<file path="src/rtl/any1_vec_sequencer_pkg.sv">
// Shared types and constants for the vector element sequencer.
package any1_pkg;

  localparam int VLMAX_DEF = 64;
  localparam int VL_W      = 7;
  localparam int VEN_W     = 6;
  localparam int VM_W      = 64;

  typedef enum logic {
    ST_IDLE = 1'b0,
    ST_RUN  = 1'b1
  } seq_state_e;

  // Clamp the requested vector length to the hardware maximum.
  function automatic logic [VL_W-1:0] clamp_vl(input logic [VL_W-1:0] vl,
                                               input int unsigned       vlmax);
    logic [VL_W-1:0] lim;
    lim = VL_W'(vlmax);
    return (vl > lim) ? lim : vl;
  endfunction

endpackage

</file>
<file path="src/rtl/any1_vec_sequencer_if.sv">
// Decoder-to-issue handshake bundle seen by the vector element sequencer.
interface any1_vec_sequencer_if;
  import any1_pkg::*;

  logic             dec_v;
  logic             is_vec;
  logic [VL_W-1:0]  vl;
  logic             vmask_en;
  logic [VM_W-1:0]  vm;
  logic             iss_rdy;
  logic             flush;
  logic [VEN_W-1:0] ven;
  logic             iss_v;
  logic             iss_last;
  logic             dec_ack;
  logic             fetch_stall;

  modport master (
    output dec_v, is_vec, vl, vmask_en, vm, iss_rdy, flush,
    input  ven, iss_v, iss_last, dec_ack, fetch_stall
  );

  modport slave (
    input  dec_v, is_vec, vl, vmask_en, vm, iss_rdy, flush,
    output ven, iss_v, iss_last, dec_ack, fetch_stall
  );

endinterface

</file>
<file path="src/rtl/any1_vec_sequencer.sv">
// Steps a decoded vector instruction through its elements one per issue slot,
// skipping masked-off elements; scalar instructions pass straight through.
module any1_vec_sequencer
  import any1_pkg::*;
#(
  parameter int VLMAX = VLMAX_DEF
) (
  input  logic                 clk_i,
  input  logic                 rst_i,
  any1_vec_sequencer_if.slave  bus
);

  seq_state_e       state_q, state_d;
  logic [VEN_W-1:0] ven_q, ven_d;
  logic [VL_W-1:0]  evl_q, evl_d;
  logic             msk_en_q, msk_en_d;
  logic [VM_W-1:0]  vm_q, vm_d;

  logic [VL_W-1:0]  evl_in;
  logic             elem_en;
  logic             elem_last;
  logic             advance;

  assign evl_in    = clamp_vl(bus.vl, VLMAX);
  assign elem_en   = !msk_en_q || vm_q[ven_q];
  assign elem_last = ({1'b0, ven_q} == VL_W'(evl_q - VL_W'(1)));

  always_ff @(posedge clk_i) begin
    if (rst_i) begin
      state_q  <= ST_IDLE;
      ven_q    <= '0;
      evl_q    <= '0;
      msk_en_q <= 1'b0;
      vm_q     <= '0;
    end else begin
      state_q  <= state_d;
      ven_q    <= ven_d;
      evl_q    <= evl_d;
      msk_en_q <= msk_en_d;
      vm_q     <= vm_d;
    end
  end

  always_comb begin
    state_d         = state_q;
    ven_d           = ven_q;
    evl_d           = evl_q;
    msk_en_d        = msk_en_q;
    vm_d            = vm_q;
    advance         = 1'b0;
    bus.ven         = ven_q;
    bus.iss_v       = 1'b0;
    bus.iss_last    = 1'b0;
    bus.dec_ack     = 1'b0;
    bus.fetch_stall = 1'b0;

    unique case (state_q)
      ST_IDLE: begin
        if (bus.dec_v) begin
          if (!bus.is_vec) begin
            bus.iss_v       = 1'b1;
            bus.iss_last    = 1'b1;
            bus.dec_ack     = bus.iss_rdy;
            bus.fetch_stall = !bus.iss_rdy;
          end else if (evl_in == '0) begin
            bus.dec_ack = 1'b1;
          end else begin
            // Capture the length and mask so later CSR/mask writes cannot disturb this instruction.
            state_d         = ST_RUN;
            ven_d           = '0;
            evl_d           = evl_in;
            msk_en_d        = bus.vmask_en;
            vm_d            = bus.vm;
            bus.fetch_stall = 1'b1;
          end
        end
      end

      ST_RUN: begin
        bus.iss_last    = elem_last;
        bus.fetch_stall = 1'b1;
        if (elem_en) begin
          bus.iss_v = 1'b1;
          advance   = bus.iss_rdy;
        end else begin
          advance   = 1'b1;
        end
        if (advance) begin
          if (elem_last) begin
            bus.dec_ack     = 1'b1;
            bus.fetch_stall = 1'b0;
            state_d         = ST_IDLE;
            ven_d           = '0;
          end else begin
            ven_d = ven_q + VEN_W'(1);
          end
        end
      end

      default: state_d = ST_IDLE;
    endcase

    // A flush abandons whatever is in flight, including a same-cycle completion.
    if (bus.flush) begin
      state_d     = ST_IDLE;
      ven_d       = '0;
      bus.dec_ack = 1'b0;
      bus.iss_v   = 1'b0;
    end
  end

endmodule
</file>
<file path="src/flat_wrapper.sv">
// flat-port wrapper written by rule: the top's interface ports become plain ports
module any1_vec_sequencer_flat import any1_pkg::*;
#(
  parameter int VLMAX = VLMAX_DEF
)
  (clk_i, rst_i, bus_dec_v, bus_is_vec, bus_vl, bus_vmask_en, bus_vm, bus_iss_rdy, bus_flush, bus_ven, bus_iss_v, bus_iss_last, bus_dec_ack, bus_fetch_stall);
  any1_vec_sequencer_if bus_i ();
  input  logic clk_i;
  input  logic rst_i;
  input wire logic [$bits(bus_i.dec_v)-1:0] bus_dec_v;
  input wire logic [$bits(bus_i.is_vec)-1:0] bus_is_vec;
  input wire logic [$bits(bus_i.vl)-1:0] bus_vl;
  input wire logic [$bits(bus_i.vmask_en)-1:0] bus_vmask_en;
  input wire logic [$bits(bus_i.vm)-1:0] bus_vm;
  input wire logic [$bits(bus_i.iss_rdy)-1:0] bus_iss_rdy;
  input wire logic [$bits(bus_i.flush)-1:0] bus_flush;
  output wire logic [$bits(bus_i.ven)-1:0] bus_ven;
  output wire logic [$bits(bus_i.iss_v)-1:0] bus_iss_v;
  output wire logic [$bits(bus_i.iss_last)-1:0] bus_iss_last;
  output wire logic [$bits(bus_i.dec_ack)-1:0] bus_dec_ack;
  output wire logic [$bits(bus_i.fetch_stall)-1:0] bus_fetch_stall;
  assign bus_i.dec_v = bus_dec_v;
  assign bus_i.is_vec = bus_is_vec;
  assign bus_i.vl = bus_vl;
  assign bus_i.vmask_en = bus_vmask_en;
  assign bus_i.vm = bus_vm;
  assign bus_i.iss_rdy = bus_iss_rdy;
  assign bus_i.flush = bus_flush;
  assign bus_ven = bus_i.ven;
  assign bus_iss_v = bus_i.iss_v;
  assign bus_iss_last = bus_i.iss_last;
  assign bus_dec_ack = bus_i.dec_ack;
  assign bus_fetch_stall = bus_i.fetch_stall;
  any1_vec_sequencer #(.VLMAX(VLMAX)) u_core (.clk_i(clk_i), .rst_i(rst_i), .bus(bus_i));
endmodule
</file>
<file path="config.mk">
export PLATFORM = ihp-sg13g2
export DESIGN_NAME = any1_vec_sequencer_flat
export DESIGN_NICKNAME = d
export VERILOG_FILES = /design/src/rtl/any1_vec_sequencer_pkg.sv /design/src/rtl/any1_vec_sequencer_if.sv /design/src/rtl/any1_vec_sequencer.sv /design/src/flat_wrapper.sv
export SDC_FILE = /design/constraint.sdc
export NUM_CORES = 1
export LEC_CHECK = 0
export ABC_CLOCK_PERIOD_IN_PS = 1460
export BUFFER_PORTS_ARGS = -buffer_cell sg13g2_buf_4
export CELL_PAD_IN_SITES_DETAIL_PLACEMENT = 1
export CELL_PAD_IN_SITES_GLOBAL_PLACEMENT = 2
export CORE_UTILIZATION = 34
export CTS_CLUSTER_DIAMETER = 30
export DETAILED_ROUTE_END_ITERATION = 6
export PLACE_DENSITY = 0.76
export SLEW_MARGIN = 20
export SYNTH_ARGS = -nofsm -noshare
export SYNTH_HDL_FRONTEND = slang
export SYNTH_SLANG_ARGS = --single-unit
</file>
<file path="constraint.sdc">
create_clock -name clk_i -period 1.46 [get_ports clk_i]
set_input_delay 0.146 -clock clk_i [delete_from_list [all_inputs] [get_ports clk_i]]
set_output_delay 0.146 -clock clk_i [all_outputs]
set_load 0.05 [all_outputs]
</file>
<file path="ihp-sg13g2_excerpts/config.mk">
# From ihp-sg13g2/config.mk (excerpt)
# The design's config.mk overrides what is set with ?=.
export DONT_USE_CELLS += \
sg13g2_lgcp_1 \
sg13g2_sighold \
sg13g2_slgcp_1 \
sg13g2_dfrbp_2
export MIN_ROUTING_LAYER    ?= Metal2
export MAX_ROUTING_LAYER    ?= Metal5
</file>
<file path="ihp-sg13g2_excerpts/tech.lef">
# From ihp-sg13g2/lef/sg13g2_tech.lef (excerpt)
LAYER Metal2
  TYPE ROUTING ;
  DIRECTION VERTICAL ;
  PITCH 0.48 ;
  WIDTH 0.20 ;
END Metal2
LAYER Metal3
  TYPE ROUTING ;
  DIRECTION HORIZONTAL ;
  PITCH 0.42 ;
  WIDTH 0.20 ;
END Metal3
LAYER Metal4
  TYPE ROUTING ;
  DIRECTION VERTICAL ;
  PITCH 0.48 ;
  WIDTH 0.20 ;
END Metal4
LAYER Metal5
  TYPE ROUTING ;
  DIRECTION HORIZONTAL ;
  PITCH 0.42 ;
  WIDTH 0.20 ;
END Metal5
# From ihp-sg13g2/lef/sg13g2_stdcell.lef (excerpt)
SITE CoreSite
  CLASS CORE ;
  SIZE 0.48 BY 3.78 ;
END CoreSite
</file>
<file path="ihp-sg13g2_excerpts/setRC.tcl">
# From ihp-sg13g2/setRC.tcl (excerpt)
# Resistance in kohm and capacitance in pF, per um of wire. Final timing uses extracted values instead.
set_layer_rc -layer Metal2 -resistance 2.53519E-03 -capacitance 1.69121E-04
set_layer_rc -layer Metal3 -resistance 1.54329E-03 -capacitance 1.82832E-04
set_layer_rc -layer Metal4 -resistance 6.31424E-04 -capacitance 1.66454E-04
set_layer_rc -layer Metal5 -resistance 6.84051E-04 -capacitance 8.57431E-05
set_wire_rc -signal -resistance 2.07259E-03 -capacitance 1.73072E-04
set_wire_rc -clock -resistance 2.48603E-03 -capacitance 1.44812E-04
</file>
<file path="ihp-sg13g2_excerpts/cells.lib">
/* An excerpt, not the whole library; the values are those that the flow read. Cells: for some kinds
   of gate, the type with the most instances after synthesis (run 1). It also covers part of the
   worst setup path after layout (run 1). Delay tables are given for some arcs of that path. Other
   cells, attributes and tables are omitted. */
/* ihp-sg13g2/lib/sg13g2_stdcell_typ_1p20V_25C.lib */
library (sg13g2_stdcell_typ_1p20V_25C) {
  delay_model : table_lookup;
  capacitive_load_unit (1,pf);
  leakage_power_unit : "1pW";
  time_unit : "1ns";
  voltage_unit : "1V";
  input_threshold_pct_fall : 50;
  input_threshold_pct_rise : 50;
  nom_temperature : 25;
  nom_voltage : 1.2;
  output_threshold_pct_fall : 50;
  output_threshold_pct_rise : 50;
  slew_lower_threshold_pct_fall : 20;
  slew_lower_threshold_pct_rise : 20;
  slew_upper_threshold_pct_fall : 80;
  slew_upper_threshold_pct_rise : 80;
  operating_conditions (sg13g2_stdcell_typ_1p20V_25C) {
    process : 1;
    temperature : 25;
    voltage : 1.2;
  }
  lu_table_template (TIMING_DELAY_7x7ds1) {
    variable_1 : input_net_transition;
    variable_2 : total_output_net_capacitance;
  }
  cell (sg13g2_a21oi_1) {
    area : 9.072;
    cell_leakage_power : 114.477;
    pin (Y) {
      direction : "output";
      function : "!((A1*A2)+B1)";
      max_capacitance : 0.3;
    }
    pin (A1) {
      direction : "input";
      capacitance : 0.00301392;
    }
    pin (A2) {
      direction : "input";
      capacitance : 0.00304949;
    }
    pin (B1) {
      direction : "input";
      capacitance : 0.00287829;
    }
  }
  cell (sg13g2_a21oi_2) {
    area : 14.5152;
    pin (Y) {
      direction : "output";
      function : "!((A1*A2)+B1)";
      max_capacitance : 0.6;
      timing () {
        related_pin : "A1";
        timing_sense : negative_unate;
        timing_type : combinational;
        cell_rise (TIMING_DELAY_7x7ds1) {
          index_1 ("0.0186, 0.0966, 0.174, 0.3294, 0.6408, 1.263, 2.5074");
          index_2 ("0.001, 0.0468, 0.078, 0.1296, 0.216, 0.36, 0.6");
          values ( \
            "0.0426892, 0.17852, 0.269002, 0.418546, 0.668609, 1.08553, 1.78121", \
            "0.0672979, 0.210893, 0.301835, 0.45173, 0.702437, 1.11971, 1.81559", \
            "0.0802396, 0.238021, 0.330107, 0.480263, 0.7311, 1.14825, 1.84389", \
            "0.0951889, 0.285704, 0.384, 0.537452, 0.789222, 1.20678, 1.90207", \
            "0.110399, 0.361723, 0.476112, 0.64425, 0.905577, 1.32634, 2.02224", \
            "0.124845, 0.46811, 0.612654, 0.813549, 1.10723, 1.55231, 2.25791", \
            "0.1438, 0.608124, 0.804323, 1.06648, 1.4228, 1.93615, 2.69882" \
          );
        }
      }
    }
    pin (A1) {
      direction : "input";
      capacitance : 0.00581304;
    }
    pin (A2) {
      direction : "input";
      capacitance : 0.00608028;
    }
    pin (B1) {
      direction : "input";
      capacitance : 0.00564011;
    }
  }
  cell (sg13g2_buf_1) {
    area : 7.2576;
    cell_leakage_power : 110.317;
    pin (X) {
      direction : "output";
      function : "A";
      max_capacitance : 0.3;
    }
    pin (A) {
      direction : "input";
      capacitance : 0.00226339;
    }
  }
  cell (sg13g2_buf_8) {
    area : 23.5872;
    pin (X) {
      direction : "output";
      function : "A";
      max_capacitance : 2.4;
      timing () {
        related_pin : "A";
        timing_sense : positive_unate;
        timing_type : combinational;
        cell_rise (TIMING_DELAY_7x7ds1) {
          index_1 ("0.0186, 0.0966, 0.174, 0.3294, 0.6408, 1.263, 2.5074");
          index_2 ("0.001, 0.1872, 0.312, 0.5184, 0.864, 1.44, 2.4");
          values ( \
            "0.0558704, 0.128711, 0.172578, 0.244419, 0.365035, 0.565099, 0.898737", \
            "0.0936785, 0.167695, 0.211413, 0.283443, 0.403843, 0.604508, 0.938082", \
            "0.118276, 0.194256, 0.23788, 0.309986, 0.430223, 0.630608, 0.964049", \
            "0.153844, 0.234287, 0.277558, 0.348997, 0.468887, 0.668695, 1.00243", \
            "0.202884, 0.292883, 0.335451, 0.406911, 0.526009, 0.725633, 1.05896", \
            "0.269509, 0.377137, 0.419155, 0.489546, 0.608051, 0.806617, 1.13888", \
            "0.359444, 0.487487, 0.536873, 0.606497, 0.725066, 0.923544, 1.25452" \
          );
        }
      }
    }
    pin (A) {
      direction : "input";
      capacitance : 0.00856578;
    }
  }
  cell (sg13g2_dfrbpq_1) {
    area : 48.9888;
    cell_leakage_power : 510.516;
    pin (Q) {
      direction : "output";
      function : "IQ";
      max_capacitance : 0.3;
    }
    pin (CLK) {
      direction : "input";
      capacitance : 0.00276968;
    }
    pin (D) {
      direction : "input";
      capacitance : 0.00141962;
    }
    pin (RESET_B) {
      direction : "input";
      capacitance : 0.00508666;
    }
    ff (IQ,IQN) {
      clear : "RESET_B'";
      clocked_on : "CLK";
      next_state : "D";
    }
  }
  cell (sg13g2_nand2_1) {
    area : 7.2576;
    cell_leakage_power : 81.2456;
    pin (Y) {
      direction : "output";
      function : "!(A*B)";
      max_capacitance : 0.3;
      timing () {
        related_pin : "A";
        timing_sense : negative_unate;
        timing_type : combinational;
        cell_fall (TIMING_DELAY_7x7ds1) {
          index_1 ("0.0186, 0.0966, 0.174, 0.3294, 0.6408, 1.263, 2.5074");
          index_2 ("0.001, 0.0234, 0.039, 0.0648, 0.108, 0.18, 0.3");
          values ( \
            "0.0301493, 0.124142, 0.187883, 0.29313, 0.469409, 0.762919, 1.25192", \
            "0.0529312, 0.165599, 0.230177, 0.335584, 0.511926, 0.805905, 1.2946", \
            "0.0657727, 0.201198, 0.27019, 0.377409, 0.55381, 0.84744, 1.33675", \
            "0.083334, 0.257155, 0.338092, 0.455491, 0.636576, 0.930417, 1.41947", \
            "0.108238, 0.339725, 0.442995, 0.58445, 0.789091, 1.09727, 1.58804", \
            "0.142924, 0.458353, 0.594399, 0.778627, 1.03151, 1.38982, 1.91688", \
            "0.191579, 0.617376, 0.80621, 1.05328, 1.38733, 1.84044, 2.47157" \
          );
        }
      }
    }
    pin (A) {
      direction : "input";
      capacitance : 0.00288593;
    }
    pin (B) {
      direction : "input";
      capacitance : 0.00297812;
    }
  }
}
</file>
Use of the excerpt's cells after synthesis (run 1) --
Cells by type:
- nand2_1 | number 151, area 1095.9 sq um
- a21oi_1 | number 80, area 725.8 sq um
- dfrbpq_1 | number 79, area 3870.1 sq um
- buf_1 | number 25, area 181.4 sq um
- buf_8 | number 5, area 117.9 sq um
- other types (29) | number 119, area 1912.3 sq um
- total | number 459, area 7903.5 sq um

Worst setup path after layout (run 1), arc by arc --
With extracted wires. A load is pins plus wire; the timer also models wire resistance, so a delay can differ from the table's value at that load.
Start of the path: kind reg2out, clock arrival at the launching flip-flop 0.2908 ns
Arc by arc:
- dfrbpq_2 | timing arc CLK to Q, edge in and out rise to rise, wire delay to the input 0.0000 ns, input slew 0.0273 ns, output load 0.0260 pF, arc delay 0.2105 ns, arrival at the output 0.5013 ns
- buf_16 | timing arc A to X, edge in and out rise to rise, wire delay to the input 0.0006 ns, input slew 0.0642 ns, output load 0.0922 pF, arc delay 0.0954 ns, arrival at the output 0.5972 ns
- mux4_1 | timing arc S0 to X, edge in and out rise to fall, wire delay to the input 0.0020 ns, input slew 0.0373 ns, output load 0.0068 pF, arc delay 0.2253 ns, arrival at the output 0.8245 ns
- mux2_1 | timing arc A0 to X, edge in and out fall to fall, wire delay to the input 0.0001 ns, input slew 0.0484 ns, output load 0.0039 pF, arc delay 0.1189 ns, arrival at the output 0.9436 ns
- mux4_1 | timing arc A3 to X, edge in and out fall to fall, wire delay to the input 0.0000 ns, input slew 0.0376 ns, output load 0.0182 pF, arc delay 0.2410 ns, arrival at the output 1.1846 ns
- and3_2 | timing arc A to X, edge in and out fall to fall, wire delay to the input 0.0005 ns, input slew 0.0872 ns, output load 0.0181 pF, arc delay 0.1321 ns, arrival at the output 1.3172 ns
- nor4_2 | timing arc A to Y, edge in and out fall to rise, wire delay to the input 0.0003 ns, input slew 0.0440 ns, output load 0.0068 pF, arc delay 0.1541 ns, arrival at the output 1.4715 ns
- nand2_1 | timing arc A to Y, edge in and out rise to fall, wire delay to the input 0.0001 ns, input slew 0.1203 ns, output load 0.0087 pF, arc delay 0.0977 ns, arrival at the output 1.5693 ns
- a21oi_2 | timing arc A1 to Y, edge in and out fall to rise, wire delay to the input 0.0001 ns, input slew 0.0749 ns, output load 0.0092 pF, arc delay 0.0859 ns, arrival at the output 1.6553 ns
- buf_8 | timing arc A to X, edge in and out rise to rise, wire delay to the input 0.0000 ns, input slew 0.0654 ns, output load 0.0567 pF, arc delay 0.1001 ns, arrival at the output 1.7554 ns
End of the path: arrival 1.7564 ns, data required time 1.3140 ns, path slack -0.4424 ns

==> out/metrics.csv, run 1 <==
metric,value,unit
synth_cells,459,
ys_warn_count,1,
syn_to_final_growth,37.9,%
dp_hpwl,14600,µm
yosysSeqAreaShare,0.490,
clk_pin_slew,0.03,ns
report.final.slew_viol_count,0,
grt_max_degree,17,
whs,0.0193,ns
cp_max_fo,8,
route.metal3.wl,7570,µm
critical-path-slowest-cell,mux4_1,
vias,3759,
slew_headroom,0.891,
grt_setup_unrepaired,yes,
numCtsBuffers,17,
cap_viol_max_count,0,
cp-end-kind,output port,
fill_cells,1539,
vias_per_cell,5.36,
track_usage,0.0711,
crit_arrival,1.76,ns
drc_errors,0,
pin_count,88,
drt_wl_total,18100,µm
h-tree-depth,4,
io_buffer_count,87,
hold_viol_final,0,
fp.coreArea,22400,µm²
drv_fanout,1,
regArea,3880,µm²
start_util,0.352,
dr.pass1.iters,4,
cts_sinks,79,
period_needed,1.90,ns
min_path_type,primary input to flip-flop,
n_antenna_cell,0,
cp_data_required_time,1.31,ns
finalPower,5970,µW
synthDominantCellAreaShare,0.490,
cts_tree,done,
drtIter0Drc,170,
setup_viol,11,
cp_common_cell,mux4_1,
synth_top_area_cell,dfrbpq_1,
synth_area_leaders,"dfrbpq_1 (49%), nand2_1 (14%), a21oi_1 (9.2%)",
die_w,187,µm
p_leak,0.727,µW
grt_pass1_vias,4213,
clockBufferDepth,2,
die_h,187,µm
wl_metal4,152,µm
taps,0,
multiInputGateArea,3480,µm²
power_density,548,nW/µm²
syn_avg_cell_area,17.2,µm²
worstPathCellList,"buf_16, mux4_1, mux2_1, mux4_1, and3_2, nor4_2, nand2_1, a21oi_2, buf_8",
cp_top_family,multiplexers,
critPathLaunchType,flip-flop,
clk_latency,0.29,ns
synth_cell_types,34,
violations,"max-fanout violations, negative setup slack",
timing.fmax,0.526,GHz
fin_ws,-0.442,ns
fin_nets,768,
antenna_found_initial,0,
drive_gt1_frac,0.203,
final_antenna_net_count,0,
status,finished with violations,
tightestPinTransition,0.273,ns
fin_skew,0.00334,ns
avgRoutedWirePerCell,25.8,µm
post-route-period-util,1.30,
max_stage_delay,0.24,ns
grt_pass1_wl,28500,µm
yosys_register_bits,79,
crit_buf_inv,2,
irDropWorstVdd,11.5,mV
routabilityCongestion,0.528,
path_class,flip-flop to output port,
synth_area,7900,µm²
rows,39,
grt.overflow.total,0,
dieArea,35100,µm²
cts-root-buf,buf_8,
metal2_length,10400,µm
-- metal layers --
metal / vias to the layer above / GRT usage / part of all wire
Metal5: - / 0 / 0
Metal4: 0 / 0.000126 / 0.0084
Metal3: 31 / 0.106 / 0.42
Metal2: 1671 / 0.187 / 0.57
Metal1: 2057 / - / -
-- Yosys cell counts --
| library cell | instances |
|---|---|
| nand2_1 | 151 |
| a21oi_1 | 80 |
| dfrbpq_1 | 79 |
| buf_1 | 25 |
| mux4_1 | 17 |
| nand3_1 | 12 |
| o21ai_1 | 8 |
| mux2_1 | 7 |
| nand3b_1 | 7 |
| nor3_1 | 7 |
| nor2_1 | 6 |
| nor4_1 | 6 |
| buf_8 | 5 |
| inv_1 | 5 |
| buf_16 | 4 |
| nor2b_1 | 4 |
| nand2b_1 | 3 |
| nor4_2 | 3 |
| or2_1 | 3 |
| or4_1 | 3 |
| xnor2_1 | 3 |
| a221oi_1 | 2 |
| and2_1 | 2 |
| and3_1 | 2 |
| and3_2 | 2 |
| buf_4 | 2 |
| inv_2 | 2 |
| nand4_1 | 2 |
| xor2_1 | 2 |
| a21o_1 | 1 |
| a22oi_1 | 1 |
| buf_2 | 1 |
| inv_4 | 1 |
| tiehi | 1 |
-- cell usage in the layout (no fill, tap or decap), drive strengths merged --
cell type	n
mux4	17
or4	3
dfrbpq	79
a221oi	2
o21ai	8
and2	2
dlygate4sd3	2
tiehi	79
a21oi	80
nand3	12
nor2b	4
nand2	151
buf	198
and3	4
nand4	2
mux2	7
nand3b	7
nor3	7
a22oi	1
a21o	1
xor2	2
nand2b	3
nor4	9
inv	9
or2	3
xnor2	3
nor2	6
-- per-stage QoR --
step / TNS [ns] / utilization / setup slack, ns / area, µm² / instances
floorplan: -0.829 / - / -0.240 / 8490 / 537
global placement: -0.907 / 0.440 / -0.112 / 9870 / 660
detailed placement: -1.38 / 0.440 / -0.170 / 9870 / 660
CTS: -2.78 / 0.482 / -0.452 / 10800 / 695
global route: -4.31 / 0.486 / -0.560 / 10900 / 701
finish: -3.05 / 0.486 / -0.442 / 10900 / 701
-- registers in the layout, indices dropped and copies added (netlist names) --
name	count
u_core.state_q	1
u_core.evl_q	7
u_core.bus.ven	6
u_core.msk_en_q	1
u_core.vm_q	64
-- power breakdown --
part / total [µW] / internal (µW) / switching (µW)
Combinational: 424 / 219 / 205
Sequential: 3080 / 3040 / 36.1
Clock: 2470 / 1730 / 741
-- path summary, 6_finish.rpt --
check	slack (ns)	end	start	cells after the start
min reg2reg	0.30	u_core.vm_q[22]	u_core.vm_q[22]	2
max	-0.44	bus_dec_ack	u_core.bus.ven[0]	9
min	0.02	u_core.vm_q[22]	rst_i	2
max reg2reg	-0.31	u_core.bus.ven[4]	u_core.bus.ven[0]	16
-- logic make-up (layout without fill, tap and decap cells) --
kind of cell           after synthesis  in the layout  share of synthesized area
other                                1             79                   0.000918
XOR/XNOR                             5              5                    0.00918
AO/OA/AOI/OAI                       92             92                      0.108
AND/OR/NAND/NOR                    213            213                      0.222
multiplexers                        24             24                     0.0980
flip-flops                          79             79                      0.490
buffers and inverters               45            209                     0.0723
-- timing repair --
item,4_1_cts,5_1_grt
cloned,0,0
pin swaps,4,5
resized for setup,8,5
setup endpoints to repair,11,11
hold buffers,0,2
endpoints found under the hold margin,0,2
setup buffers,5,5
-- final cells by class --
type | instances | share of cell area
Clock buffer | 29 | 0.0767
Clock inverter | 1 | 0.000499
Inverter | 8 | 0.00483
Multi-Input combinational cell | 334 | 0.320
Sequential cell | 79 | 0.355
Tie cell | 79 | 0.0526
Timing Repair Buffer | 171 | 0.190
Power figures use the tool's default switching activity.
==> run 2: changes to the inputs <==
--- a/config.mk
+++ b/config.mk
@@ -5,7 +5,7 @@
 export SDC_FILE = /design/constraint.sdc
 export NUM_CORES = 1
 export LEC_CHECK = 0
-export ABC_CLOCK_PERIOD_IN_PS = 1460
+export ABC_CLOCK_PERIOD_IN_PS = 1610
 export BUFFER_PORTS_ARGS = -buffer_cell sg13g2_buf_4
 export CELL_PAD_IN_SITES_DETAIL_PLACEMENT = 1
 export CELL_PAD_IN_SITES_GLOBAL_PLACEMENT = 2
==> constraint.sdc (replaced) <==
create_clock -name clk_i -period 1.61 [get_ports clk_i]
set_input_delay 0.161 -clock clk_i [delete_from_list [all_inputs] [get_ports clk_i]]
set_output_delay 0.161 -clock clk_i [all_outputs]
set_load 0.05 [all_outputs]
==> run 2 against run 1 <==
Compared with the run above: the flow still finishes with violations (max-fanout violations, negative setup slack); clock skew about the same; core utilization decreased by 0.46 points; non-clock buffer count down 20; sequential share of layout area is 0.39 points higher; largest power group unchanged; highest routed layer unchanged.
==> out/metrics.csv, run 2 (synthesis results as in run 1) <==
metric,value,unit
fin_cells,683,
grt.overflow.total,0,
h-tree-depth,4,
hold_viol_final,0,
violations,"max-fanout violations, negative setup slack",
drtIter0Drc,174,
postLayoutCellArea,10800,µm²
place_inst,646,
clockBufferDepth,2,
die_w,187,µm
io_buffer_count,87,
pin_count,88,
cts_tree,done,
path_class,flip-flop to output port,
fill_cells,1548,
drt_wl_total,17600,µm
n_antenna_cell,0,
cap_viol_max_count,0,
power_density,503,nW/µm²
grt_pass1_wl,28000,µm
crit_arrival,1.73,ns
routabilityCongestion,0.513,
dp_hpwl,14300,µm
start_util,0.352,
setup_viol,8,
top_register,u_core.vm_q,
final_antenna_net_count,0,
tns,-0.975,ns
die_h,187,µm
min_path_type,primary input to flip-flop,
syn_to_final_growth,36.6,%
timing.fmax,0.530,GHz
place_area,9780,µm²
cp_max_fo,8,
cp_data_required_time,1.45,ns
drv_fanout,1,
cts_sinks,79,
track_usage,0.0692,
fin_ws,-0.278,ns
rows,39,
clk_pin_slew,0.03,ns
largest_register_ffs,64,
clk_latency,0.30,ns
p_leak,0.732,µW
irDropWorstVdd,11.7,mV
finalPower,5430,µW
layout_common_cells,"nand2_1 (148), buf_4 (85), tiehi (79)",
vias,3663,
cts-root-buf,buf_8,
fin_skew,0.00330,ns
tightestPinTransition,0.263,ns
mostFrequentLayoutCell,nand2_1,
cp-end-kind,output port,
whs,0.0314,ns
fp.coreArea,22400,µm²
grt_max_degree,17,
fin_nets,748,
grt_pass1_vias,4038,
grt_setup_unrepaired,yes,
numCtsBuffers,17,
drc_errors,0,
critPathLaunchType,flip-flop,
slew_headroom,0.895,
dr.pass1.iters,4,
report.final.slew_viol_count,0,
antenna_found_initial,0,
avgRoutedWirePerCell,25.7,µm
taps,0,
dieArea,35100,µm²
status,finished with violations,
drive_gt1_frac,0.209,
hold_buffers,0,
period_needed,1.89,ns
vias_per_cell,5.36,
post-route-period-util,1.17,
run 2: cell count changes in the layout (fill, tap and decap cells not counted), moves of 2 or more:
cell / before / now
buf_2: 13 / 8
buf_8: 9 / 12
nand2_2: 1 / 3
nand2_1: 150 / 148
dfrbpq_2: 3 / 6
buf_1: 73 / 60
dfrbpq_1: 76 / 73
dlygate4sd3_1: 2 / 0
run 2: critical path, cell delays in order, from the launching register on:
cell and delay, ns:
dfrbpq_2 0.20, buf_16 0.09, mux4_1 0.24, mux2_1 0.12, mux4_1 0.21, and3_2 0.12, buf_1 0.08, nor3_2 0.06
a21o_1 0.14, nand2_2 0.07, buf_8 0.10
run 2: layout make-up:
cell class / instances / area (µm²) / area share
Inverter: 8 / 52.6 / 0.00487
Clock buffer: 31 / 851 / 0.0788
Clock inverter: 1 / 5.44 / 0.000504
Multi-Input combinational cell: 334 / 3490 / 0.323
Sequential cell: 79 / 3880 / 0.359
Timing Repair Buffer: 151 / 1950 / 0.180
Tie cell: 79 / 573 / 0.0531
run 2: power by group:
group,total [µW],internal [µW],switching [µW]
Combinational,373,194,180
Clock,2260,1580,679
Sequential,2790,2760,33.9
Total,5430,4540,893
run 2: metal layers:
| metal | GRT usage | wire length, µm | vias up |
|---|---|---|---|
| Metal1 | - | - | 2014 |
| Metal2 | 0.180 | 10100 | 1618 |
| Metal3 | 0.106 | 7390 | 31 |
| Metal4 | 0 | 119 | 0 |
| Metal5 | 0 | 0 | - |
run 2: path summary, 6_finish.rpt:
kind                          start           endpoint  slack, ns  depth (start not counted)
hold reg to reg     u_core.vm_q[17]    u_core.vm_q[17]       0.29                          2
setup reg to reg  u_core.bus.ven[0]  u_core.bus.ven[4]      -0.07                          8
hold / removal                rst_i    u_core.vm_q[17]       0.03                          2
setup / recovery  u_core.bus.ven[0]    bus_fetch_stall      -0.28                         10
run 2: repair_timing:
| item | 4_1_cts | 5_1_grt |
|---|---|---|
| setup buffers | 6 | 2 |
| resized for setup | 16 | 2 |
| endpoints found under the setup margin | 8 | 11 |
| pin swaps | 6 | 4 |
run 2: per-stage QoR:
step                worst slack [ns]   util
floorplan                     -0.109      -
global placement              0.0111  0.436
detailed placement           -0.0385  0.436
CTS                           -0.286  0.481
global route                  -0.385  0.481
finish                        -0.278  0.481
==> run 3: changes to the inputs <==
--- a/config.mk
+++ b/config.mk
@@ -9,6 +9,7 @@
 export BUFFER_PORTS_ARGS = -buffer_cell sg13g2_buf_4
 export CELL_PAD_IN_SITES_DETAIL_PLACEMENT = 1
 export CELL_PAD_IN_SITES_GLOBAL_PLACEMENT = 2
+export CORE_MARGIN = 20
 export CORE_UTILIZATION = 34
 export CTS_CLUSTER_DIAMETER = 30
 export DETAILED_ROUTE_END_ITERATION = 6
==> run 3 against run 2 <==
Compared with the run above: non-clock buffer count shrank 4; fmax up 2.2%; final cell count decreased by 0.59%; sequential power about the same; clock-buffer cell count unchanged; the flow still finishes with violations (max-fanout violations, negative setup slack); core utilization is 0.41 points lower; routed wire length up 5.0%; highest routed layer unchanged.
==> out/metrics.csv, run 3 (synthesis results as in run 1) <==
metric,value,unit
status,finished with violations,
violations,"max-fanout violations, negative setup slack",
vias,3700,
final_antenna_net_count,0,
fin_nets,744,
p_seq_frac,0.514,
cap_viol_max_count,0,
mostFrequentLayoutCell,nand2_1,
cp-end-kind,output port,
io_buffer_count,87,
drtIter0Drc,171,
n_antenna_cell,0,
rows,39,
grt_pass1_vias,4194,
grt_setup_unrepaired,yes,
cp_max_fo,8,
swShare,0.166,
irDropWorstVdd,18.8,mV
p_clk_frac,0.417,
vias_per_cell,5.45,
avgRoutedWirePerCell,27.2,µm
critPathLaunchType,flip-flop,
grt.overflow.total,0,
report.final.slew_viol_count,0,
fp.coreArea,22400,µm²
drc_errors,0,
dieArea,37000,µm²
critical-path-slowest-cell,mux4_1,
syn_to_final_growth,35.5,%
largest_register_ffs,64,
antenna_found_initial,0,
hold_buffers,0,
routabilityCongestion,0.525,
grt_max_degree,17,
clk_latency,0.30,ns
grt_pass1_wl,28800,µm
cts_tree,done,
timing.fmax,0.542,GHz
pin_count,88,
drv_fanout,1,
die_h,192,µm
cts-root-buf,buf_8,
cp_top_family,multiplexers,
cts_sinks,79,
numCtsBuffers,17,
max_stage_delay,0.23,ns
crit_buf_inv,2,
p_switching,900,µW
top_register,u_core.vm_q,
hold_viol_final,0,
drt_wl_total,18400,µm
pwr-share-comb,0.069,
p_leak,0.734,µW
clockBufferDepth,2,
drive_gt1_frac,0.199,
dp_hpwl,15100,µm
power_density,507,nW/µm²
fill_cells,1550,
slew_headroom,0.899,
taps,0,
clk_pin_slew,0.03,ns
cp_common_cell,mux4_1,
post-route-period-util,1.15,
worstPathCellList,"buf_16, mux4_1, mux2_1, mux4_1, and3_2, nor4_2, nand2_1, a21oi_2, buf_8",
path_class,flip-flop to output port,
layout_common_cells,"nand2_1 (150), buf_4 (88), tiehi (79)",
start_util,0.352,
whs,0.0337,ns
cp_data_required_time,1.45,ns
crit_arrival,1.69,ns
min_path_type,primary input to flip-flop,
track_usage,0.0693,
die_w,192,µm
post-place-ws,-0.0307,ns
fin_ws,-0.237,ns
dr.pass1.iters,4,
tightestPinTransition,0.253,ns
period_needed,1.85,ns
h-tree-depth,4,
setup_viol,5,
internal_power,4530,µW
fin_skew,0.00479,ns
## run 3: changes by cell type in the layout (fill, tap and decap cells not counted), sizes merged
cell | before | now
buf | 182 | 178
## run 3: power by group through the flow
| stage | Combinational (µW) | Sequential (µW) | Clock, µW |
|---|---|---|---|
| final | 372 | 2790 | 2270 |
| after global routing | 414 | 2800 | 2390 |
| after CTS | 373 | 2790 | 2310 |
| after detailed placement | 366 | 2820 | 0 |
| after global placement | 357 | 2820 | 0 |
| after floorplan | 187 | 2800 | 0 |
## run 3: layer usage
layer   routed length [µm]  vias to the layer above  share of wire  track usage
Metal1                   -                     2003              -            -
Metal5                   0                        -              0            0
Metal3                7730                       32           0.42        0.103
Metal4                 211                        0          0.011      0.00182
Metal2               10500                     1665           0.57        0.182
## run 3: worst paths after layout
path / startpoint / endpoint / slack [ns] / cells after the start
max: u_core.bus.ven[0] / bus_dec_ack / -0.24 / 9
min: bus_vm[52] / u_core.vm_q[52] / 0.03 / 3
max reg2reg: u_core.bus.ven[0] / u_core.bus.ven[4] / -0.04 / 8
min reg2reg: u_core.vm_q[33] / u_core.vm_q[33] / 0.30 / 2
## run 3: area by class of cell
type	count	area (µm²)	share of cell area
sequential	79	3880	0.362
timing repair buffer	147	1860	0.174
clock buffer	31	851	0.0795
multi-input combinational	334	3480	0.325
inverter	8	52.6	0.00491
clock inverter	1	5.44	0.000508
tie	79	573	0.0536
## run 3: metrics by stage
step                       util  total power, µW  instance area [µm²]  setup TNS (ns)  instances
after global routing      0.477             5610                10700           -1.51        679
after global placement    0.435             3170                 9770               0        644
after CTS                 0.476             5480                10700           -1.00        678
final                     0.477             5430                10700          -0.765        679
after detailed placement  0.435             3180                 9770         -0.0522        644
after floorplan               -             2990                 8480          -0.109        537
## run 3: timing repair
action / in CTS / in global routing
resized for setup: 9 / 3
setup buffers: 2 / 1
endpoints found under the setup margin: 8 / 10
pin swaps: 8 / 6
## run 3: worst register-to-register path, stage by stage, from the launching register on
cell and delay [ns]:
dfrbpq_2 0.21, buf_16 0.09, mux4_1 0.23, mux2_1 0.13, mux4_1 0.22, and3_2 0.12
or4_1 0.29, a221oi_1 0.17, a21oi_1 0.06
